[src/rtl/mul_seq_shared.sv]
// Shift-add multiplier, WIDTH x WIDTH -> 2*WIDTH; every addition (partial products and the
// bit-counter increment) is done on an external shared adder. Define MUL_SIGNED_EN for signed_i.
module mul_seq_shared #(
  parameter int WIDTH = 8,
  parameter int CTR_W = $clog2(WIDTH)
) (
  input  logic               clk,
  input  logic               rst,
  input  logic [WIDTH-1:0]   a_i,
  input  logic [WIDTH-1:0]   b_i,
  input  logic               start,
`ifdef MUL_SIGNED_EN
  input  logic               signed_i,
`endif
  output logic               busy,
  output logic               done,
  output logic [2*WIDTH-1:0] result,
  output logic [2*WIDTH-1:0] sum_in_a,
  output logic [2*WIDTH-1:0] sum_in_b,
  input  logic [2*WIDTH-1:0] sum_out
);

  localparam int PW = 2 * WIDTH;

  typedef enum logic [1:0] {IDLE, SUM, INC, DONE} state_t;

  state_t           state_q;
  logic [WIDTH-1:0] a_q, b_q;
  logic [CTR_W-1:0] ctr_q;
  logic [PW-1:0]    result_q;
  logic             busy_q, done_q, signed_q;
  logic             sgn_in;

  logic [PW-1:0]    a_ext, pp_sh;
  logic [WIDTH-1:0] b_rest;
  logic             last_bit, sum_exit;
  logic [PW-1:0]    adder_a, adder_b;

`ifdef MUL_SIGNED_EN
  assign sgn_in = signed_i;
`else
  assign sgn_in = 1'b0;
`endif

  assign a_ext    = signed_q ? {{WIDTH{a_q[WIDTH-1]}}, a_q} : {{WIDTH{1'b0}}, a_q};
  assign last_bit = (ctr_q == CTR_W'(WIDTH - 1));
  assign b_rest   = b_q >> ctr_q;
  // Stop as soon as no multiplier bits remain above the current one.
  assign sum_exit = last_bit || (b_rest[WIDTH-1:1] == '0);

  always_comb begin
    pp_sh = b_q[ctr_q] ? (a_ext << ctr_q) : '0;
    // The sign bit of a two's-complement multiplier carries negative weight.
    if (signed_q && last_bit) begin
      pp_sh = -pp_sh;
    end
  end

  always_comb begin
    adder_a = '0;
    adder_b = '0;
    case (state_q)
      SUM: begin
        adder_a = pp_sh;
        adder_b = result_q;
      end
      INC: begin
        adder_a = {{(PW - CTR_W){1'b0}}, ctr_q};
        adder_b = PW'(1);
      end
      default: begin
        adder_a = '0;
        adder_b = '0;
      end
    endcase
  end

  always_ff @(posedge clk or negedge rst) begin
    if (!rst) begin
      state_q  <= IDLE;
      a_q      <= '0;
      b_q      <= '0;
      ctr_q    <= '0;
      result_q <= '0;
      busy_q   <= 1'b0;
      done_q   <= 1'b0;
      signed_q <= 1'b0;
    end else begin
      done_q <= 1'b0;
      case (state_q)
        IDLE: begin
          if (start) begin
            a_q      <= a_i;
            b_q      <= b_i;
            signed_q <= sgn_in;
            result_q <= '0;
            ctr_q    <= '0;
            busy_q   <= 1'b1;
            state_q  <= SUM;
          end
        end
        SUM: begin
          result_q <= sum_out;
          if (sum_exit) begin
            busy_q  <= 1'b0;
            done_q  <= 1'b1;
            state_q <= DONE;
          end else begin
            state_q <= INC;
          end
        end
        INC: begin
          ctr_q   <= sum_out[CTR_W-1:0];
          state_q <= SUM;
        end
        DONE: begin
          state_q <= IDLE;
        end
        default: begin
          busy_q  <= 1'b0;
          state_q <= IDLE;
        end
      endcase
    end
  end

  assign busy     = busy_q;
  assign done     = done_q;
  assign result   = result_q;
  assign sum_in_a = adder_a;
  assign sum_in_b = adder_b;

endmodule

[config.mk]
export PLATFORM = asap7
export DESIGN_NAME = mul_seq_shared
export DESIGN_NICKNAME = d
export VERILOG_FILES = /design/src/rtl/mul_seq_shared.sv
export SDC_FILE = /design/constraint.sdc
export NUM_CORES = 1
export LEC_CHECK = 0
export ABC_AREA = 1
export BUFFER_PORTS_ARGS = -buffer_cell BUFx2_ASAP7_75t_R
export CAP_MARGIN = 25
export CELL_PAD_IN_SITES_DETAIL_PLACEMENT = 1
export CELL_PAD_IN_SITES_GLOBAL_PLACEMENT = 2
export CORE_MARGIN = 2
export CORE_UTILIZATION = 30
export CORNER = TC
export DETAILED_ROUTE_END_ITERATION = 16
export PLACE_DENSITY = 0.76
export SYNTH_ARGS = -nofsm -noshare
export SYNTH_HDL_FRONTEND = slang
export SYNTH_SLANG_ARGS = --single-unit
[constraint.sdc]
# times in ps, capacitances in fF
create_clock -name clk -period 400 [get_ports clk]
set_input_delay 80 -clock clk [delete_from_list [all_inputs] [get_ports clk]]
set_output_delay 80 -clock clk [all_outputs]
set_load 5 [all_outputs]
After elaboration in Yosys (flattened, before gate mapping) --
Cells that the tools add are included.
Word-level totals: memories 0, RAM bits 0, flip-flop bits (word level) 39, output and inout port bits 50, ROM bits 0, word-level logic and storage cells 42, input bits 35, bits in latches 0
Operators by class: $lt $le $gt $ge 1, add/sub/neg operators 0, bitwise gates (word level) 0, multiply operators 0, reductions and logical operators 9, div/mod/pow operators 0, shifts and indexed selects 2, equal/unequal tests 6, muxes and demuxes 17
Operators with widths (count):
- $pmux W16 S2 | 3
- $mux W16 | 2
- $shl A8 B3 Y16 | 1
- $pmux W2 S4 | 1
- $shr A8 B3 Y8 | 1
- $logic_not A7 Y1 | 1
- $mux W1 | 6
- $pmux W3 S2 | 1
- $reduce_and A2 Y1 | 3
- $eq A2 B2 Y1 const B | 2
- $lt A3 B4 Y1 const B | 1
- $ne A2 B2 Y1 const B | 2
- $reduce_bool A2 Y1 | 2
- $bmux W1 S3 | 1
- $eq A3 B3 Y1 const B | 1
- $mux W3 | 1
- $reduce_and A3 Y1 | 1
- $eq A2 B1 Y1 const B | 1
- $logic_not A2 Y1 | 1
- $mux W2 | 1
- $pmux W1 S2 | 1
- $logic_or A1 B1 Y1 | 1

Depth between registers and ports, before layout --
Gate-level depths: netlist of the first run.
word-level depth 5, depth in mapped cells 8, depth with buffers taken out 6

Least setup slack after synthesis of the first run --
No wires, ideal clock.
kind register -> output, start register ctr_q[0], end output port sum_in_a[9], arrival 211.5 ps, setup slack 108.5 ps, stages on the path, launching flop included 9, required time 320.0 ps, path through DFFASRHQNx1 > BUFx4f > INVx5 > BUFx12f > NOR2x1 > OAI21x1 > NOR2x1 > AOI21x1 > NOR2x1
Between the ends: word-level cells in the longest chain between the ends 4
RTL lines:
- start: declaration | RTL line 29 | logic [CTR_W-1:0] ctr_q;
- start signal: assignment | RTL line 113 | ctr_q <= sum_out[CTR_W-1:0];
- $bmux W1 S3 | RTL line 52 | pp_sh = b_q[ctr_q] ? (a_ext << ctr_q) : '0;
- $mux W1 (implied by the code) | RTL line 52
- $mux W16 (*) | RTL line 52
- $pmux W16 S2 (*) | RTL line 62 | case (state_q)
- end: declaration | RTL line 18 | output logic [2*WIDTH-1:0] sum_in_a,
Every way passes the cells marked *; elsewhere a longest branch is shown, timed or not. The select of a mux whose other input is x is not followed.

Worst setup path in the final report of the first run --
start register ctr_q[0], end output port sum_in_a[8]
Same word-level chain as after synthesis.

==> run_results.csv, run 1 <==
group,metric,value,unit
routing,wl_per_cell,2.00,microns
routing,vias,2759,
die,pin_count,85,
logic_synthesis,synth.area.top_cells,"DFFASRHQNx1 (41%), NOR2x1 (13%), OAI21x1 (7.8%), AO32x1 (6.2%), AOI21x1 (6.2%)",
final_layout,drive_above_1_share,29.5,%
timing,slew_headroom,44.1,%
worst_setup_path,critPathCaptureType,"primary output",
final_layout,num-fill-cells,751,
final_layout,diodes,0,
die,rows,39,
cts,clk_latency,57,ps
routing,dr.pass1.iters,4,
logic_synthesis,ys_seq_area_share,41.1,%
status,status,"complete, no violations",
placement,hpwl,742,microns
worst_setup_path,r2r_cells,5,
logic_synthesis,avgSynthCellArea,0.135,sq um
final_layout,area_growth,27.4,%
worst_setup_path,rrSetupSlack,111,ps
routing,final_antenna_net_count,0,
cts,ctsHtreeMaxLevel,2,
global_routing,top_usage_layer,"M2",
flow_run,maxCapViolations,0,
die,dieHeight,15.0,microns
routing,routed_wl,926,microns
global_routing,grt_pass1_vias,2701,
cts,cts.clk_slew.worst_paths,23,ps
timing,tightest_slew,179,ps
timing,setup_viol,0,
logic_synthesis,synth-async-reset-ratio,100,%
routing,initialDrtViolationCount,80,
logic_synthesis,synth-main-ff-cell,"DFFASRHQNx1",
worst_setup_path,reg2reg_to,"busy",
global_routing,gr-usage-m3,9.21,%
timing,rsz0062_at_grt,"no",
timing,finalCritPeriodShare,95.9,%
cts,ctsRootBufferMaster,"BUFx4",
timing,finalHoldViolCount,0,
timing,tns,0,ps
cts,hold_buffers,0,
logic_synthesis,ys_warn_count,1,
routing,viasPerCell,5.95,
global_routing,grt_util_m4,1.97,%
logic_synthesis,netlist.area_leader.share,41.1,%
worst_setup_path,criticalPathCategory,"reg -> out",
global_routing,grt_overflow,0,
logic_synthesis,synth_top_cell_by_area,"DFFASRHQNx1",
cts,clkSinkCount,39,
global_routing,grt_use_total,5.03,%
power,power_density,18000,nW/um^2
cts,tritoncts,"built",
worst_setup_path,crit_start,"ctr_q[0]",
worst_setup_path,endpoint,"sum_in_a[8]",
timing,fmax,2610,MHz
timing,final_max_slew_viol_count,0,
cts,cts.path.max_buffers,2,
die,coreArea,114,sq um
global_routing,grtUsagem2,10.3,%
worst_setup_path,cp.required,320,ps
worst_setup_path,r2r_start,"state_q[1]",
global_routing,grt_max_degree,40,
logic_synthesis,syn_area,36.0,sq um
power,peakVddDrop,4720,uV
timing,min_period,384,ps
worst_setup_path,path_max_fanout,14,
logic_synthesis,yosysUniqueCellTypes,25,
power,p_leak,0.0316,uW
die,die_w,15.0,microns
timing,skew,3.72,ps
placement,gp_congestion,0.544,
logic_synthesis,netlist_instances,267,
worst_setup_path,worst_setup_path_start_kind,"register",
die,dieArea,224,sq um
power,power.total,825,uW
worst_hold_path,hp-class,"in -> reg",
global_routing,grt_pass1_wl,1430,microns
final_layout,nets,420,
logic_synthesis,ys_ff_latch,39,
worst_setup_path,crit_arrival,304,ps
placement,port_buffers,83,
routing,post-route-drc-count,0,
cts,numCtsBuffers,5,
die,start_util,31.5,%
[per-stage QoR]
stage	std cells	worst slack, ps	hold WS [ps]	utilization, %	instance area [sq um]
4_1_cts	460	1.09	38.6	39.6	45.3
3_3_place_gp	451	56.6	69.6	38.7	44.3
6_report	464	16.5	41.0	40.1	45.9
2_1_floorplan	305	108	58.8	-	37.7
5_1_grt	464	0.238	36.6	40.1	45.9
3_5_place_dp	451	52.9	70.6	38.7	44.3
[cell usage in the layout, fill, tap and decap left out, drive strengths merged, types with 2 or more instances in the layout]
master     netlist  layout
AND2             4       4
AND3            19      19
AO21            21      21
AO32            19      19
AOI21           19      19
BUF             22     102
DFFASRHQN       39      39
INV             32      33
NAND2            7       7
NOR2            54      54
NOR3             2       2
OAI21           24      24
OR3              2       2
TIEHI            1      39
[how the worst min path moves through the flow]
stage / startpoint / endpoint / slack, ps / depth (start not counted)
3_3_place_gp: result[13] / result[13] / 70 / 2
5_1_grt: b_i[0] / b_q[0] / 37 / 2
6_report: b_i[0] / b_q[0] / 41 / 2
2_1_floorplan: rst / a_q[0] / 59 / 0
3_5_place_dp: result[13] / result[13] / 71 / 2
4_1_cts: b_i[0] / b_q[0] / 39 / 2
[sequential cells by signal, indices dropped and copies added, names as in the netlist]
signal / flops
result: 16
b_q: 8
done: 1
ctr_q: 3
busy: 1
state_q: 2
a_q: 8
[worst max-delay path, cell delays in order (launching register included)]
cell and delay, ps:
DFFASRHQNx1 72, BUFx6f 27, INVx5 17, NOR2x1 16, OAI21x1 17, NOR2x1 21
NOR2x2 29, NOR2x1 15, BUFx2 29
[cells by family after synthesis]
family	Yosys count	share of synthesized area [%]
flops	39	41.1
buf+inv	54	10.8
compound gates	84	25.6
simple gates	88	22.3
other cells	2	0.243
[synth_stat cells (5+ instances only)]
| master | n |
|---|---|
| NAND2x1 | 6 |
| BUFx6f | 5 |
| AO32x1 | 19 |
| AND3x1 | 19 |
| AOI21x1 | 19 |
| INVx1 | 29 |
| OAI21x1 | 24 |
| AO21x1 | 21 |
| BUFx2 | 9 |
| DFFASRHQNx1 | 39 |
| NOR2x1 | 52 |
[power breakdown]
group          switching, uW  leakage [uW]  total [uW]  internal, uW
Clock                   38.1       0.00107        74.7          36.7
Combinational            334        0.0241         519           185
Sequential              49.0       0.00650         232           183
Total                    421        0.0316         825           404
[layer usage]
metal,vias up,routed length [microns]
M1,1086,-
M2,1452,345
M3,149,428
M4,72,68
M5,0,85
M6,0,0
M7,-,0
[repair_timing]
item	CTS	global route
cloned	0	0
pin swaps	0	2
setup endpoints to repair	12	9
setup buffers	1	4
resized for setup	2	9
[layout make-up]
| class | count | area [sq um] | share of cell area (%) |
|---|---|---|---|
| flip-flops and latches | 39 | 14.8 | 32.2 |
| inverters | 32 | 1.57 | 3.43 |
| multi-input cells | 172 | 17.2 | 37.6 |
| clock buffers | 7 | 0.787 | 1.72 |
| tie cells | 40 | 1.75 | 3.81 |
| clock inverters | 1 | 0.0875 | 0.191 |
| repair buffers | 95 | 7.38 | 16.1 |
| well taps | 78 | 2.27 | 4.96 |
No activity file was read; power rests on OpenSTA's default activity.
==> inputs of run 2 (changes only) <==
Settings changed: PLACE_DENSITY 0.76 to default, PLACE_DENSITY_LB_ADDON from default to 0.1.
==> run_results.csv, run 2 (synthesis gave the netlist of run 1 again) <==
group,metric,value,unit
cts,cts.clk_slew.worst_paths,22,ps
routing,routed_wl,925,microns
global_routing,grt_overflow,0,
final_layout,num-fill-cells,795,
timing,whs,42.3,ps
cts,cts.path.max_buffers,2,
status,status,"complete, no violations",
power,p_leak,0.0322,uW
worst_setup_path,path_max_fanout,7,
flow_run,maxCapViolations,0,
global_routing,grt_use_total,4.96,%
final_layout,fin_area,46.1,sq um
final_layout,largest_reg_flops,16,
routing,initialDrtViolationCount,59,
timing,skew,3.93,ps
routing,vias,2790,
routing,post-route-drc-count,0,
worst_setup_path,worst_setup_path_start_kind,"register",
routing,final_antenna_net_count,0,
timing,fmax,2600,MHz
global_routing,grt_pass1_vias,2651,
cts,clkSinkCount,39,
worst_setup_path,crit_arrival,305,ps
timing,tightest_slew,192,ps
global_routing,grt_max_degree,40,
cts,ctsHtreeMaxLevel,2,
timing,min_period,385,ps
routing,dr.pass1.iters,3,
final_layout,layout_commonest_cell,"BUFx2",
final_layout,fin_util,40.3,%
final_layout,drive_above_1_share,30.1,%
global_routing,gr-usage-m3,8.55,%
cts,clk_latency,57,ps
timing,final_max_slew_viol_count,0,
placement,gp_congestion,0.524,
timing,rsz0062_at_grt,"no",
global_routing,top_usage_layer,"M2",
worst_setup_path,critPathCaptureType,"primary output",
worst_setup_path,criticalPathCategory,"reg -> out",
global_routing,grt_util_m4,2.18,%
worst_setup_path,cp.required,320,ps
die,dieArea,224,sq um
placement,port_buffers,83,
cts,ctsRootBufferMaster,"BUFx4",
power,peakVddDrop,5780,uV
final_layout,diodes,0,
power,power_density,18000,nW/um^2
global_routing,grtUsagem2,11.5,%
cts,tritoncts,"built",
global_routing,grt_pass1_wl,1450,microns
cts,numCtsBuffers,5,
timing,tns,0,ps
placement,hpwl,719,microns
die,pin_count,85,
timing,finalHoldViolCount,0,
final_layout,nets,424,
die,coreArea,114,sq um
timing,finalCritPeriodShare,96.2,%
die,die_w,15.0,microns
routing,viasPerCell,5.97,
die,dieHeight,15.0,microns
placement,placed_area,44.3,sq um
worst_hold_path,hp-class,"in -> reg",
timing,setup_viol,0,
die,rows,39,
final_layout,final_cell_mix,"BUFx2 (76), NOR2x1 (52), DFFASRHQNx1 (39), TIEHIx1 (39), INVx1 (28)",
routing,wl_per_cell,1.98,microns
die,start_util,31.5,%
final_layout,area_growth,28.1,%
timing,slew_headroom,40.1,%
-- run 2: path summary, 6_finish.rpt --
check	startpoint	end	slack, ps	depth (start not counted)
worst max-delay path	ctr_q[0]	sum_in_a[8]	15	8
worst min-delay path	b_i[3]	b_q[3]	42	2
worst max register to register	state_q[1]	a_q[7]	106	5
worst min register to register	result[10]	result[10]	69	2
max in group asynchronous	rst	ctr_q[1]	307	1
min in group asynchronous	rst	result[10]	44	1
-- run 2: area by class of cell --
class / count / area [sq um] / share of cell area [%]
clock buffers: 7 / 0.889 / 1.93
well taps: 78 / 2.27 / 4.93
tie cells: 40 / 1.75 / 3.79
flip-flops and latches: 39 / 14.8 / 32.1
multi-input cells: 172 / 17.2 / 37.4
inverters: 32 / 1.57 / 3.41
repair buffers: 99 / 7.61 / 16.5
-- run 2: per-stage QoR --
| stage | total power (uW) | cells | setup slack [ps] |
|---|---|---|---|
| after floorplan | 677 | 305 | 108 |
| after global placement | 741 | 451 | 46.5 |
| after detailed placement | 744 | 451 | 42.3 |
| after CTS | 828 | 461 | 3.89 |
| after global routing | 874 | 467 | 0.954 |
| final | 832 | 467 | 15.0 |
-- run 2: power breakdown --
group	leakage [uW]	total, uW	switching [uW]	internal [uW]
Sequential	0.00650	235	52.4	183
Combinational	0.0245	519	332	187
Clock	0.00114	77.3	35.9	41.4
Total	0.0322	832	420	412
-- run 2: layer usage --
layer	part of all wire (%)	wire length, microns
M2	43	399
M3	43	402
M4	6.6	61
M5	6.7	62
M6	0	0
M7	0	0
-- run 2: critical path: stages (launching register included) --
cell,delay (ps)
DFFASRHQNx1,68
BUFx3,30
BUFx3,23
AOI21x1,15
OAI21x1,16
AOI21x1,24
NOR2x2,29
NOR2x1,15
BUFx3,25
-- run 2: repair_timing --
action | CTS | global route
hold endpoints to repair | 0 | 0
gates resized for setup | 2 | 10
setup buffers | 3 | 6
pin swaps | 0 | 3
endpoints found under the setup margin | 10 | 7
hold buffers | 0 | 0
==> inputs of run 3 (changes only) <==
Settings changed: PLACE_DENSITY from default to 0.78, PLACE_DENSITY_LB_ADDON 0.1 to default.
==> run_results.csv, run 3 (synthesis gave the netlist of run 1 again) <==
group,metric,value,unit
worst_setup_path,path_max_fanout,7,
routing,dr.pass1.iters,2,
die,dieArea,224,sq um
die,dieHeight,15.0,microns
timing,tns,0,ps
placement,hpwl,736,microns
power,power_density,18000,nW/um^2
worst_setup_path,cpPeakStageDelay,72,ps
final_layout,nets,432,
worst_setup_path,critPathCaptureType,"primary output",
worst_hold_path,hp-class,"in -> reg",
worst_setup_path,r2r_start,"state_q[1]",
global_routing,grt_max_degree,40,
timing,setup_viol,0,
timing,slew_headroom,45.5,%
routing,initialDrtViolationCount,68,
worst_setup_path,cp_slowest_cell,"DFFASRHQNx1",
final_layout,instances_no_fill,476,
cts,tritoncts,"built",
placement,gp_congestion,0.536,
worst_setup_path,criticalPathCategory,"reg -> out",
timing,fmax,2550,MHz
power,p_switching,433,uW
status,status,"complete, no violations",
routing,wl_per_cell,1.95,microns
global_routing,grt_overflow,0,
routing,final_antenna_net_count,0,
die,die_w,15.0,microns
final_layout,final_cell_mix,"BUFx2 (76), NOR2x1 (52), DFFASRHQNx1 (39), TIEHIx1 (39), INVx1 (29)",
timing,final_max_slew_viol_count,0,
cts,ctsHtreeMaxLevel,2,
die,pin_count,85,
worst_setup_path,crit_arrival,312,ps
die,coreArea,114,sq um
cts,cts.path.max_buffers,2,
power,power_frac_seq,27.0,%
power,p_int,419,uW
routing,routed_wl,927,microns
worst_setup_path,rrSetupSlack,106,ps
power,netSwitchingFraction,50.8,%
cts,ctsRootBufferMaster,"BUFx4",
worst_setup_path,worst_setup_path_start_kind,"register",
placement,place_inst,452,
die,start_util,31.5,%
final_layout,fin_util,41.4,%
cts,clkSinkCount,39,
timing,finalHoldViolCount,0,
placement,port_buffers,83,
final_layout,drive_above_1_share,31.4,%
routing,vias,2852,
cts,clk_latency,58,ps
routing,post-route-drc-count,0,
routing,viasPerCell,5.99,
global_routing,grt_use_total,4.96,%
worst_setup_path,path_cells,"BUFx3 > INVx6 > BUFx12f > BUFx6f > OR3x1 > AOI21x1 > NOR2x1 > NOR2x1 > BUFx3",
global_routing,grt_pass1_wl,1440,microns
worst_setup_path,crit_start,"ctr_q[0]",
die,rows,39,
final_layout,diodes,0,
power,clockPowerShare,8.2,%
worst_setup_path,cp.required,320,ps
timing,rsz0062_at_grt,"yes",
timing,min_period,392,ps
final_layout,area_growth,31.3,%
power,p_leak,0.0338,uW
flow_run,maxCapViolations,0,
timing,skew,4.71,ps
cts,cts.clk_slew.worst_paths,25,ps
power,peakVddDrop,5130,uV
power,comb_power_share,64.8,%
cts,numCtsBuffers,5,
timing,tightest_slew,174,ps
worst_hold_path,hp-start,"b_i[1]",
final_layout,largest_reg_flops,16,
global_routing,grt_pass1_vias,2749,
final_layout,layout_commonest_cell,"BUFx2",
timing,finalCritPeriodShare,98.0,%
[run 3: changes by cell type in the layout (fill, tap and decap cells not counted), sizes merged]
cell / previous run / this run
BUF: 106 / 112
CKINVDC: 0 / 1
INV: 32 / 34
[run 3: layer usage]
layer / wire, microns / GRT usage [%]
M2: 356 / 10.2
M3: 415 / 9.03
M4: 63 / 1.90
M5: 92 / 3.43
M6: 0 / 0
M7: 0 / 0
[run 3: final cells by class]
type	instances	area (sq um)
Inverter	32	1.57
Sequential cell	39	14.8
Tap cell	78	2.27
Tie cell	40	1.75
Timing Repair Buffer	107	8.66
Multi-Input combinational cell	172	17.2
Clock inverter	3	0.481
Fill cell	757	67.0
Clock buffer	5	0.510
[run 3: stage by stage]
stage               instance area [sq um]  worst slack, ps  hold WS (ps)  power [uW]
CTS                                  45.6             1.71          38.3         820
finish                               47.3             8.09          39.9         853
global route                         47.3            -4.68          36.6         893
detailed placement                   44.3             42.9          70.4         744
global placement                     44.3             45.9          69.6         740
floorplan                            37.7              108          58.8         677
[run 3: timing repair]
item	in CTS	in global routing
pin swaps	0	6
endpoints found under the setup margin	13	11
setup buffers	3	13
gates resized for setup	1	15
hold buffers	0	0
[run 3: power by group through the flow]
stage | clock network (uW) | registers (uW) | logic (uW)
3_3_place_gp | 0 | 240 | 500
6_report | 70.0 | 230 | 552
5_1_grt | 75.9 | 234 | 583
4_1_cts | 72.0 | 234 | 514
3_5_place_dp | 0 | 241 | 503
2_1_floorplan | 0 | 222 | 456
[run 3: worst paths after layout]
| kind | depth (start not counted) | to |
|---|---|---|
| worst max-delay path | 9 | sum_in_a[6] |
| worst min-delay path | 2 | b_q[1] |
| worst max register to register | 5 | busy |
| worst min register to register | 2 | result[14] |
| max in group asynchronous | 1 | b_q[5] |
| min in group asynchronous | 1 | result[10] |
[run 3: worst max-delay path, delay by kind of cell (launching register included)]
family / cells / cell delay (ps)
compound gates: 1 / 16
buf+inv: 5 / 103
flops: 1 / 72
simple gates: 3 / 61
